==> config.mk <==
export PLATFORM = ihp-sg13g2
export DESIGN_NAME = direction_cmd_encoder_flat
export DESIGN_NICKNAME = d
export VERILOG_FILES = /design/src/rtl/direction_cmd_encoder_if.sv /design/src/rtl/direction_cmd_encoder.sv /design/src/flat_wrapper.sv
export SDC_FILE = /design/constraint.sdc
export NUM_CORES = 1
export LEC_CHECK = 0
export ABC_AREA = 1
export BUFFER_PORTS_ARGS = -buffer_cell sg13g2_buf_2
export CAP_MARGIN = 20
export CORE_UTILIZATION = 52
export CTS_CLUSTER_DIAMETER = 100
export DETAILED_ROUTE_END_ITERATION = 16
export GPL_TIMING_DRIVEN = 0
export PLACE_DENSITY = 0.72
export SYNTH_ARGS = -nofsm -noshare
export SYNTH_HDL_FRONTEND = slang
export SYNTH_SLANG_ARGS = --single-unit
==> constraint.sdc <==
create_clock -name timer -period 1.95 [get_ports timer]
set_clock_uncertainty 0.15 [all_clocks]
set_input_delay 0.39 -clock timer [delete_from_list [all_inputs] [get_ports timer]]
set_output_delay 0.39 -clock timer [all_outputs]
set_load 0.005 [all_outputs]
==> src/rtl/direction_cmd_encoder_if.sv <==
// Button/command bus between the board KEY inputs, the direction encoder and
// the display/drive logic that consumes the direction code.
interface direction_cmd_encoder_if;
    logic [3:0] btn_n;
    logic [1:0] direc;
    logic       dir_valid;
    logic [3:0] pressed;

    modport master (output btn_n, input direc, dir_valid, pressed);
    modport slave  (input btn_n, output direc, dir_valid, pressed);
endinterface

==> src/rtl/direction_cmd_encoder.sv <==
// Turns four active-low pushbuttons into a registered 2-bit direction command:
// synchronise, debounce, detect presses, priority-encode and optionally revert turns.
module direction_cmd_encoder #(
    parameter int DEBOUNCE_CYCLES = 50000,
    parameter int TURN_CYCLES     = 0
) (
    input  logic                   timer,
    input  logic                   reset_n,
    direction_cmd_encoder_if.slave bus
);
    localparam int DW = (DEBOUNCE_CYCLES > 1) ? $clog2(DEBOUNCE_CYCLES) : 1;
    localparam int TW = (TURN_CYCLES > 1) ? $clog2(TURN_CYCLES) : 1;
    localparam logic [DW-1:0] DB_LAST   = DW'(DEBOUNCE_CYCLES - 1);
    localparam logic [TW-1:0] TURN_LAST = TW'((TURN_CYCLES > 0) ? TURN_CYCLES - 1 : 0);

    typedef enum logic [1:0] {
        DIR_FWD   = 2'b00,
        DIR_REV   = 2'b01,
        DIR_LEFT  = 2'b10,
        DIR_RIGHT = 2'b11
    } dir_e;

    logic [3:0]    sync1_q, sync1_d;
    logic [3:0]    sync2_q, sync2_d;
    logic [3:0]    btn_s;
    logic [DW-1:0] db_cnt_q [4];
    logic [DW-1:0] db_cnt_d [4];
    logic [3:0]    pressed_q, pressed_d;
    logic [3:0]    pressed_dly_q, pressed_dly_d;
    logic [3:0]    press_ev;
    dir_e          direc_q, direc_d;
    logic          dir_valid_q, dir_valid_d;
    logic [TW-1:0] turn_cnt_q, turn_cnt_d;

    always_comb begin
        sync1_d       = bus.btn_n;
        sync2_d       = sync1_q;
        btn_s         = ~sync2_q;
        pressed_dly_d = pressed_q;
    end

    // A level change is accepted only after DEBOUNCE_CYCLES consecutive mismatches.
    always_comb begin
        pressed_d = pressed_q;
        for (int i = 0; i < 4; i++) begin
            db_cnt_d[i] = db_cnt_q[i];
            if (btn_s[i] == pressed_q[i]) begin
                db_cnt_d[i] = '0;
            end else if (db_cnt_q[i] == DB_LAST) begin
                pressed_d[i] = ~pressed_q[i];
                db_cnt_d[i]  = '0;
            end else begin
                db_cnt_d[i] = db_cnt_q[i] + DW'(1);
            end
        end
    end

    always_ff @(posedge timer or negedge reset_n) begin
        if (!reset_n) begin
            sync1_q       <= 4'hF;
            sync2_q       <= 4'hF;
            pressed_q     <= '0;
            pressed_dly_q <= '0;
            for (int i = 0; i < 4; i++) begin
                db_cnt_q[i] <= '0;
            end
        end else begin
            sync1_q       <= sync1_d;
            sync2_q       <= sync2_d;
            pressed_q     <= pressed_d;
            pressed_dly_q <= pressed_dly_d;
            for (int i = 0; i < 4; i++) begin
                db_cnt_q[i] <= db_cnt_d[i];
            end
        end
    end

    always_ff @(posedge timer or negedge reset_n) begin
        if (!reset_n) begin
            direc_q     <= DIR_FWD;
            dir_valid_q <= 1'b0;
            turn_cnt_q  <= '0;
        end else begin
            direc_q     <= direc_d;
            dir_valid_q <= dir_valid_d;
            turn_cnt_q  <= turn_cnt_d;
        end
    end

    // Any press event beats a pending turn revert; every load clears the turn count.
    always_comb begin
        press_ev    = pressed_q & ~pressed_dly_q;
        direc_d     = direc_q;
        dir_valid_d = 1'b0;
        turn_cnt_d  = '0;
        if (press_ev[3]) begin
            direc_d     = DIR_REV;
            dir_valid_d = 1'b1;
        end else if (press_ev[2]) begin
            direc_d     = DIR_FWD;
            dir_valid_d = 1'b1;
        end else if (press_ev[1]) begin
            direc_d     = DIR_LEFT;
            dir_valid_d = 1'b1;
        end else if (press_ev[0]) begin
            direc_d     = DIR_RIGHT;
            dir_valid_d = 1'b1;
        end else if ((TURN_CYCLES > 0) && (direc_q == DIR_LEFT || direc_q == DIR_RIGHT)) begin
            if (turn_cnt_q == TURN_LAST) begin
                direc_d     = DIR_FWD;
                dir_valid_d = 1'b1;
            end else begin
                turn_cnt_d = turn_cnt_q + TW'(1);
            end
        end
    end

    always_comb begin
        bus.direc     = direc_q;
        bus.dir_valid = dir_valid_q;
        bus.pressed   = pressed_q;
    end
endmodule
==> src/flat_wrapper.sv <==
// flat-port wrapper written by rule: the top's interface ports become plain ports
module direction_cmd_encoder_flat 
#(
    parameter int DEBOUNCE_CYCLES = 50000,
    parameter int TURN_CYCLES     = 0
)
  (timer, reset_n, bus_btn_n, bus_direc, bus_dir_valid, bus_pressed);
  direction_cmd_encoder_if bus_i ();
  input  logic timer;
  input  logic reset_n;
  input wire logic [$bits(bus_i.btn_n)-1:0] bus_btn_n;
  output wire logic [$bits(bus_i.direc)-1:0] bus_direc;
  output wire logic [$bits(bus_i.dir_valid)-1:0] bus_dir_valid;
  output wire logic [$bits(bus_i.pressed)-1:0] bus_pressed;
  assign bus_i.btn_n = bus_btn_n;
  assign bus_direc = bus_i.direc;
  assign bus_dir_valid = bus_i.dir_valid;
  assign bus_pressed = bus_i.pressed;
  direction_cmd_encoder #(.DEBOUNCE_CYCLES(DEBOUNCE_CYCLES), .TURN_CYCLES(TURN_CYCLES)) u_core (.timer(timer), .reset_n(reset_n), .bus(bus_i));
endmodule
==> impl_metrics.json, run 1 <==
{
  "ios": 13,
  "pre_cts_ws_ns": 0.237,
  "cts_buffers": 17,
  "relSlewSlack_pct": 89.0,
  "fmax_mhz": 578,
  "fin_setup_tns_ns": 0,
  "crit_path_max_fanout": 5,
  "syn_area_per_cell_um2": 17.2,
  "drt-metal2-wl_um": 4760,
  "p_leak_uw": 0.347,
  "yosys.area_share.simple_pct": 28.7,
  "syn_area_mm2": 0.00651,
  "initial_core_util_pct": 53.3,
  "taps": 0,
  "grt_max_degree": 17,
  "clk-insertion-delay-late_ns": 0.34,
  "grt_pass1_vias": 2703,
  "rrSetupSlack_ns": 0.22,
  "place_hpwl_um": 6390,
  "yosysSeqAreaShare_pct": 62.5,
  "synth_top_area_share_pct": 62.5,
  "wl_per_cell_um": 19.7,
  "grt_pass1_wl_um": 15300,
  "routed_via_density": 5.74,
  "end_kind": "flip-flop",
  "hold-worst-slack_ns": 0.0197,
  "wirelength_um": 8690,
  "metal3_length_um": 3810,
  "finalNetCount": 436,
  "die_w_um": 147,
  "p_total_uw": 3470,
  "synth-seq-cells": 83,
  "grt-ovfl-total": 0,
  "cts.clk_slew.worst_paths_ns": 0.03,
  "core_mm2": 0.0122,
  "min_period_ns": 1.73,
  "fp-row-count": 29,
  "postRouteAntennaNets": 0,
  "cts_resized": 0,
  "drv_fanout": 1,
  "synth_comb_area_leader": "simple AND/OR/NAND/NOR gates",
  "crit_end": "u_core.db_cnt_q[15]",
  "setup_ws_ns": 0.219,
  "hp-class": "in -> reg",
  "tightest_slew_ns": 0.277,
  "htree_levels": 4,
  "diodes": 0,
  "failed_checks": "max-fanout violations",
  "syn-num-nets": 384,
  "synth.most_common_cell": "dfrbpq_1",
  "rsz0062_at_grt": "false",
  "synth_area_leaders": "dfrbpq_1, nor2_1, nor3_1, inv_1, nand2_1",
  "clock_path_buffers": 2,
  "clock-root-buffer": "buf_4",
  "ys.flop_type": "dfrbpq_1",
  "slew_viol_final": 0,
  "portBuffers": 12,
  "max-cap-violations": 0,
  "required_ns": 2.01,
  "worstPathArrival_ns": 1.80,
  "yosys_warnings": 1,
  "num-fill-cells": 613,
  "drc": 0,
  "grt_antenna_before_repair": 0,
  "num_vias": 2530,
  "gp_congestion": 0.477,
  "cts_tree": "built",
  "dr_wl_metal4_um": 130,
  "setup_viol": 0,
  "die_h_um": 147,
  "internal_power_uw": 2980,
  "cp-start-kind": "flip-flop",
  "power_frac_seq_pct": 67.1,
  "p_sw_uw": 494,
  "track_usage_pct": 6.13,
  "ir_drop_mv": 5.71,
  "yosysTopAreaCell": "dfrbpq_1",
  "placedCellCount": 408,
  "instances_no_fill": 441,
  "critPathKind": "reg -> reg",
  "cts_num_sinks": 83,
  "cp-startpoint": "u_core.db_cnt_q[0]",
  "drt-initial-drc-count": 117,
  "ff2ff_path_depth": 9,
  "power_frac_comb_pct": 1.9,
  "yosys-top-cells-count": "dfrbpq_1, nor2_1, inv_1",
  "drtPass1Iterations": 4,
  "die_area_mm2": 0.0216,
  "pwr_density_cell_mw_per_mm2": 479,
  "p_clk_share_pct": 31.0,
  "r2r-start": "u_core.db_cnt_q[0]",
  "synthToLayoutAreaGrowth_pct": 11.5,
  "swShare_pct": 14.2,
  "syn_inst": 378,
  "finalCritPeriodShare_pct": 88.8,
  "synth_compound_area_share_pct": 1.17,
  "synthXorXnorAreaFrac_pct": 0.892,
  "synth.distinct_cells": 22,
  "hold_violations": 0,
  "drive_above_1_share_pct": 10.4,
  "r2r-end": "u_core.db_cnt_q[15]",
  "synthMuxAreaShare_pct": 1.12,
  "status": "finished with violations"
}
## metrics by stage
step	area, µm²	utilization [%]
after floorplan	6510	-
after global placement	6620	54.2
after detailed placement	6750	55.3
after CTS	7220	59.2
after global routing	7260	59.5
final	7260	59.5
## routing by layer
metal / up-vias / GRT usage, % / part of all wire (%)
Metal1: 1403 / - / -
Metal2: 1098 / 15.2 / 55
Metal3: 29 / 9.87 / 44
Metal4: 0 / 0.0858 / 1.5
Metal5: - / 0 / 0
## registers in the layout (all words and copies together), names as in the netlist
name and flops:
u_core.sync2_q 4, u_core.bus.direc 2, u_core.sync1_q 4, u_core.bus.pressed 4, u_core.pressed_dly_q 4, u_core.bus.dir_valid 1, u_core.db_cnt_q 64
## cells by family after synthesis
logic type             count (synthesis)
multiplexers                           4
flip-flops                            83
AO/OA/AOI/OAI                          8
buffers and inverters                 67
XOR/XNOR                               4
AND/OR/NAND/NOR                      212
## worst min-delay path by stage
stage | from | endpoint | cells after the start | slack (ns)
final | bus_btn_n[3] | u_core.sync1_q[3] | 2 | 0.02
after global routing | bus_btn_n[3] | u_core.sync1_q[3] | 2 | 0.001
after CTS | bus_btn_n[2] | u_core.sync1_q[2] | 2 | 0.002
after detailed placement | u_core.sync1_q[2] | u_core.sync2_q[2] | 0 | 0.03
after global placement | u_core.sync1_q[1] | u_core.sync2_q[1] | 0 | 0.03
after floorplan | u_core.sync1_q[0] | u_core.sync2_q[0] | 0 | 0.03
## power groups by stage
stage / combinational [µW] / clock [µW] / sequential, µW
2_1_floorplan: 23.1 / 0 / 2350
3_3_place_gp: 53.2 / 0 / 2360
3_5_place_dp: 64.2 / 0 / 2350
4_1_cts: 65.5 / 1110 / 2330
5_1_grt: 76.8 / 1180 / 2330
6_report: 66.2 / 1080 / 2330
## cell usage in the layout, fill, tap and decap left out, types with 3 or more instances in the layout
cell type	Yosys	layout
dlygate4sd3_1	0	3
inv_1	66	79
nand4_1	10	10
xor2_1	4	4
nor3_1	58	58
nor2b_2	4	4
dfrbpq_1	83	83
a21oi_1	5	5
buf_1	1	19
nor3_2	9	9
mux2_1	4	4
nor2b_1	5	5
buf_2	0	12
nor4_1	4	4
nand2_1	24	24
buf_8	0	16
nand3_1	10	10
nor2_1	79	79
nand2_2	3	3
## what timing repair did
item / CTS / global route
setup buffers: 0 / 0
hold endpoints to repair: 1 / 2
hold buffers: 1 / 2
## cell type report
class                           instances  area (µm²)  area share, %
Inverter                               66         359           4.95
Clock inverter                         13        70.8          0.975
Sequential cell                        83        4070           56.0
Clock buffer                           17         392           5.40
Timing Repair Buffer                   33         288           3.98
Buffer                                  1        7.26          0.100
Multi-Input combinational cell        228        2070           28.6
## critical path, stage by stage (launching register included)
cell	delay [ns]
dfrbpq_1	0.21
nand3_1	0.13
nor2b_2	0.12
nand4_1	0.19
nor3_2	0.16
nand4_1	0.28
nor3_2	0.16
nand3_1	0.11
nand2b_1	0.06
nor2_1	0.04
Power figures use the tool's default switching activity.
==> run 2, diff against run 1 <==
--- a/config.mk
+++ b/config.mk
@@ -5,8 +5,7 @@
 export SDC_FILE = /design/constraint.sdc
 export NUM_CORES = 1
 export LEC_CHECK = 0
-export ABC_AREA = 1
-export BUFFER_PORTS_ARGS = -buffer_cell sg13g2_buf_2
+export BUFFER_PORTS_ARGS = -buffer_cell sg13g2_buf_1
 export CAP_MARGIN = 20
 export CORE_UTILIZATION = 52
 export CTS_CLUSTER_DIAMETER = 100
==> constraint.sdc (replaced) <==
create_clock -name timer -period 1.9 [get_ports timer]
set_clock_uncertainty 0.15 [all_clocks]
set_input_delay 0.38 -clock timer [delete_from_list [all_inputs] [get_ports timer]]
set_output_delay 0.38 -clock timer [all_outputs]
set_load 0.005 [all_outputs]
==> run 2 against run 1 <==
Effect of this change:
- clock-buffer cell count stayed put
- register-to-register slack better by 0.19 ns
- cell count is 0.45% lower
- clock power hardly changed
- global-route usage hardly changed
- via count is 5.0% higher
- highest routed layer unchanged
- wire length is 4.8% higher
- the run still ends with max-fanout violations unresolved
- first-iteration DRC count is 64% higher
- largest power group unchanged
==> impl_metrics.json, run 2 <==
{
  "status": "finished with violations",
  "failed_checks": "max-fanout violations",
  "syn_inst": 372,
  "min_period_ns": 1.49,
  "post-route-util_pct": 59.2,
  "synthToLayoutAreaGrowth_pct": 11.0,
  "htree_levels": 4,
  "initial_core_util_pct": 53.3,
  "syn_area_mm2": 0.00696,
  "gp_congestion": 0.460,
  "hold_violations": 0,
  "grt_pass1_vias": 2664,
  "track_usage_pct": 6.08,
  "place_hpwl_um": 6500,
  "yosysSeqAreaShare_pct": 58.4,
  "wirelength_um": 9110,
  "drc": 0,
  "synth.distinct_cells": 25,
  "ir_drop_mv": 6.02,
  "fp-row-count": 30,
  "cp-start-kind": "flip-flop",
  "p_leak_uw": 0.370,
  "grt_antenna_before_repair": 0,
  "drv_fanout": 1,
  "slew_viol_final": 0,
  "max-cap-violations": 0,
  "cts_num_sinks": 83,
  "end_kind": "flip-flop",
  "cts.clk_slew.worst_paths_ns": 0.03,
  "taps": 0,
  "synth_area_leaders": "dfrbpq_1, xnor2_1, nor2_1, xor2_1, nand4_1",
  "yosysTopAreaCell": "dfrbpq_1",
  "grt_max_degree": 17,
  "cts_resized": 0,
  "final_cell_mix": "dfrbpq_1, nor2_1, xnor2_1, buf_1, inv_1",
  "regMostFlops": "u_core.db_cnt_q",
  "p_total_uw": 3580,
  "yosys_warnings": 1,
  "final_common_cell": "dfrbpq_1",
  "synth_top_area_share_pct": 58.4,
  "hp-class": "reg -> reg",
  "routed_via_density": 6.05,
  "pwr_density_cell_mw_per_mm2": 463,
  "clk-insertion-delay-late_ns": 0.34,
  "num_vias": 2657,
  "relSlewSlack_pct": 87.1,
  "die_w_um": 151,
  "synth.most_common_cell": "dfrbpq_1",
  "syn_area_per_cell_um2": 18.7,
  "critPathKind": "reg -> reg",
  "cts_buffers": 17,
  "yosys-top-cells-count": "dfrbpq_1, nor2_1, xnor2_1",
  "largest_reg_flops": 64,
  "setup_viol": 0,
  "synth-seq-cells": 83,
  "portBuffers": 12,
  "die_area_mm2": 0.0227,
  "clock-root-buffer": "buf_4",
  "rsz0062_at_grt": "false",
  "grt_pass1_wl_um": 15500,
  "dpl_cell_area_mm2": 0.00720,
  "finalNetCount": 434,
  "fmax_mhz": 670,
  "design_area_mm2": 0.00773,
  "diodes": 0,
  "required_ns": 1.95,
  "grt-ovfl-total": 0,
  "syn-num-nets": 378,
  "postRouteAntennaNets": 0,
  "clock_path_buffers": 2,
  "drtPass1Iterations": 4,
  "finalCritPeriodShare_pct": 78.6,
  "die_h_um": 151,
  "ios": 13,
  "drive_above_1_share_pct": 4.78,
  "core_mm2": 0.0131,
  "drt-initial-drc-count": 192,
  "tightest_slew_ns": 0.323,
  "cts_tree": "built",
  "wl_per_cell_um": 20.7,
  "ys.flop_type": "dfrbpq_1",
  "worstPathArrival_ns": 1.55,
  "crit_path_max_fanout": 8,
  "postCtsSetupRepairBufs": 0
}
-- run 2: kinds of logic (layout without fill, tap and decap cells) --
family	after synthesis	after routing	synth area share (%)
mux	4	4	1.04
buf+inv	26	93	2.58
flops	83	83	58.4
simple gates	186	186	23.6
xor+xnor	60	60	12.5
compound gates	13	13	1.85
-- run 2: per-layer routing --
metal | vias to the layer above | wire (µm) | GRT usage (%)
Metal5 | - | 0 | 0
Metal1 | 1447 | - | -
Metal2 | 1179 | 4900 | 15.4
Metal3 | 31 | 4060 | 9.57
Metal4 | 0 | 148 | 0
-- run 2: cell type report --
type                            count  area [µm²]
Fill cell                         666        5330
Sequential cell                    83        4070
Multi-Input combinational cell    263        2720
Clock buffer                       17         392
Timing Repair Buffer               37         305
Buffer                             11        98.0
Inverter                           15        81.6
Clock inverter                     13        70.8
-- run 2: worst paths after layout --
| kind | to | from | slack [ns] | cells past startpoint |
|---|---|---|---|---|
| max in group asynchronous | u_core.sync1_q[0] | reset_n | 0.79 | 4 |
| hold / removal | u_core.sync2_q[1] | u_core.sync1_q[1] | 0.04 | 0 |
| min in group asynchronous | u_core.db_cnt_q[45] | reset_n | 0.23 | 2 |
| hold reg to reg | u_core.sync2_q[1] | u_core.sync1_q[1] | 0.04 | 0 |
| setup reg to reg | u_core.db_cnt_q[4] | u_core.db_cnt_q[0] | 0.41 | 6 |
| setup / recovery | u_core.db_cnt_q[4] | u_core.db_cnt_q[0] | 0.41 | 6 |
-- run 2: critical path: stages, from the launching register on --
cell and delay, ns:
dfrbpq_1 0.24, nand4_1 0.13, buf_4 0.11, buf_1 0.13, or4_1 0.23, o21ai_1 0.29
nor2_1 0.09
-- run 2: through the flow --
step / std cells / setup WS [ns] / setup TNS [ns] / hold WS (ns)
global placement: 384 / -0.816 / -65.91 / 0.0347
global route: 439 / 0.273 / 0 / 0.0456
floorplan: 372 / 0.721 / 0 / 0.0336
finish: 439 / 0.407 / 0 / 0.0433
CTS: 439 / 0.401 / 0 / 0.0433
detailed placement: 405 / 0.406 / 0 / 0.0342
-- run 2: where the power goes --
group	switching, µW	internal, µW	total (µW)
Clock	447	655	1100
Sequential	18.4	2390	2410
Combinational	45.8	26.0	71.9
-- run 2: what timing repair did --
item                                   in CTS  in global routing
setup endpoints to repair                   0                  0
endpoints found under the hold margin       4                  0
hold buffers                                4                  0
==> run 3, diff against run 2 <==
--- a/config.mk
+++ b/config.mk
@@ -5,13 +5,14 @@
 export SDC_FILE = /design/constraint.sdc
 export NUM_CORES = 1
 export LEC_CHECK = 0
+export ABC_AREA = 1
 export BUFFER_PORTS_ARGS = -buffer_cell sg13g2_buf_1
 export CAP_MARGIN = 20
 export CORE_UTILIZATION = 52
 export CTS_CLUSTER_DIAMETER = 100
 export DETAILED_ROUTE_END_ITERATION = 16
 export GPL_TIMING_DRIVEN = 0
-export PLACE_DENSITY = 0.72
+export PLACE_DENSITY = 0.75
 export SYNTH_ARGS = -nofsm -noshare
 export SYNTH_HDL_FRONTEND = slang
 export SYNTH_SLANG_ARGS = --single-unit
==> constraint.sdc (replaced) <==
create_clock -name timer -period 1.2 [get_ports timer]
set_clock_uncertainty 0.15 [all_clocks]
set_input_delay 0.24 -clock timer [delete_from_list [all_inputs] [get_ports timer]]
set_output_delay 0.24 -clock timer [all_outputs]
set_load 0.005 [all_outputs]
==> run 3 against run 2 <==
Effect of this change:
- the run ends with max-fanout violations, negative setup slack unresolved
- critical path depth up 6
- die area down 5.0%
- worst setup slack worse by 0.72 ns
- non-clock buffer count up 64
- wire length up 23%
- clock-buffer cell count unchanged
- largest cell class unchanged
==> impl_metrics.json, run 3 (synthesized netlist as in run 1, its figures left out) <==
{
  "cts_num_sinks": 83,
  "drt-initial-drc-count": 223,
  "cp-start-kind": "flip-flop",
  "wirelength_um": 11200,
  "gp_congestion": 0.478,
  "cp_top_family": "simple AND/OR/NAND/NOR gates",
  "cts_tree": "built",
  "drtPass1Iterations": 4,
  "design_area_mm2": 0.00834,
  "p_leak_uw": 0.296,
  "max-cap-violations": 0,
  "regMostFlops": "u_core.db_cnt_q",
  "critPathSlowestCell": "dfrbpq_2",
  "grt_pass1_vias": 2978,
  "ios": 13,
  "pwr_density_cell_mw_per_mm2": 682,
  "cts.clk_slew.worst_paths_ns": 0.03,
  "core_mm2": 0.0122,
  "internal_power_uw": 4860,
  "tightest_slew_ns": 0.245,
  "routed_via_density": 5.81,
  "final_cell_mix": "buf_1, dfrbpq_1, inv_1, nor2_1, nor3_2",
  "num_vias": 3013,
  "taps": 0,
  "drv_fanout": 1,
  "die_w_um": 147,
  "dpl_cell_area_mm2": 0.00675,
  "drc": 0,
  "setup_ws_ns": -0.312,
  "final_common_cell": "buf_1",
  "register_area_mm2": 0.00408,
  "cpPeakStageDelay_ns": 0.19,
  "portBuffers": 12,
  "swShare_pct": 14.5,
  "synthToLayoutAreaGrowth_pct": 28.1,
  "grt_pass1_wl_um": 17900,
  "setup_viol": 31,
  "p_sw_uw": 826,
  "grt-ovfl-total": 0,
  "clock_path_buffers": 2,
  "die_h_um": 147,
  "num-fill-cells": 543,
  "grt_antenna_before_repair": 0,
  "p_total_uw": 5690,
  "multi_input_area_mm2": 0.00245,
  "crit_buf_inv": 1,
  "slew_viol_final": 0,
  "fin_setup_tns_ns": -5.78,
  "min_period_ns": 1.51,
  "rsz0062_at_grt": "true",
  "diodes": 0,
  "track_usage_pct": 7.30,
  "grt_max_degree": 17,
  "fmax_mhz": 662,
  "wl_per_cell_um": 21.6,
  "end_kind": "flip-flop",
  "cts_buffers": 17,
  "fp-row-count": 29,
  "hp-class": "reg -> reg",
  "postRouteAntennaNets": 0,
  "power_frac_comb_pct": 2.4,
  "initial_core_util_pct": 53.3,
  "relSlewSlack_pct": 90.2,
  "post-route-util_pct": 68.3,
  "finalCritPeriodShare_pct": 126,
  "p_clk_share_pct": 30.9,
  "clk-insertion-delay-late_ns": 0.33,
  "drive_above_1_share_pct": 30.3,
  "clock-root-buffer": "buf_4",
  "htree_levels": 4,
  "place_hpwl_um": 6530,
  "die_area_mm2": 0.0216,
  "failed_checks": "max-fanout violations, negative setup slack",
  "power_frac_seq_pct": 66.7,
  "largest_reg_flops": 64,
  "hold_violations": 0,
  "finalNetCount": 514,
  "crit_path_max_fanout": 3,
  "worstPathArrival_ns": 1.58,
  "ir_drop_mv": 14.4,
  "required_ns": 1.27,
  "status": "finished with violations",
  "path_cells": "nand3_1, nor2b_2, nand2_2, nor2b_2, nand2_2, nor3_2, nand3_1, nor2b_2, nand2_2, nor2_2, buf_1, nor3_2",
  "critPathKind": "reg -> reg"
}
[run 3: cell count changes in the layout (fill, tap and decap cells not counted), moves of 19 or more]
| cell | before | now |
|---|---|---|
| buf_1 | 40 | 82 |
| buf_2 | 2 | 22 |
| inv_1 | 28 | 63 |
| nor2_1 | 71 | 52 |
| nor2_2 | 0 | 27 |
| nor3_1 | 10 | 31 |
| nor3_2 | 0 | 36 |
| xnor2_1 | 40 | 0 |
[run 3: per-layer routing]
metal / track usage [%] / vias to the layer above / routed length, µm
Metal5: 0 / - / 0
Metal4: 0.686 / 0 / 610
Metal3: 9.88 / 98 / 4170
Metal2: 20.0 / 1344 / 6430
Metal1: - / 1571 / -
[run 3: path summary, 6_finish.rpt]
| check | slack, ns | to | startpoint | cells past startpoint |
|---|---|---|---|---|
| max | -0.31 | u_core.db_cnt_q[62] | u_core.db_cnt_q[49] | 12 |
| min | 0.04 | u_core.sync2_q[1] | u_core.sync1_q[1] | 0 |
| max reg2reg | -0.31 | u_core.db_cnt_q[62] | u_core.db_cnt_q[49] | 12 |
| min reg2reg | 0.04 | u_core.sync2_q[1] | u_core.sync1_q[1] | 0 |
| max in group asynchronous | 0.31 | u_core.db_cnt_q[8] | reset_n | 4 |
| min in group asynchronous | 0.22 | u_core.db_cnt_q[43] | reset_n | 3 |
[run 3: timing repair]
| action | in CTS | in global routing |
|---|---|---|
| resized for setup | 48 | 74 |
| cloned | 0 | 0 |
| endpoints found under the setup margin | 30 | 49 |
| endpoints found under the hold margin | 4 | 0 |
| setup buffers | 77 | 38 |
| pin swaps | 37 | 46 |
| hold buffers | 4 | 0 |
[run 3: power groups by stage]
stage          Sequential (µW)  Clock [µW]  Combinational (µW)
3_5_place_dp              3830           0                 103
5_1_grt                   3790        1900                 155
6_report                  3790        1760                 139
2_1_floorplan             3830           0                37.7
3_3_place_gp              3840           0                84.3
4_1_cts                   3790        1790                 130
[run 3: stage by stage]
step,hold slack [ns],cells,setup slack (ns)
CTS,0.0424,512,-0.336
detailed placement,0.0342,409,-0.467
global route,0.0399,519,-0.440
floorplan,0.0336,378,-0.265
finish,0.0421,519,-0.312
global placement,0.0347,390,-1.35
[run 3: layout make-up]
type / count / share of cell area, %
buffer: 1 / 0.0871
clock buffer: 17 / 4.70
clock inverter: 13 / 0.849
inverter: 66 / 4.83
multi-input combinational: 228 / 29.4
sequential: 83 / 49.0
timing repair buffer: 111 / 11.1
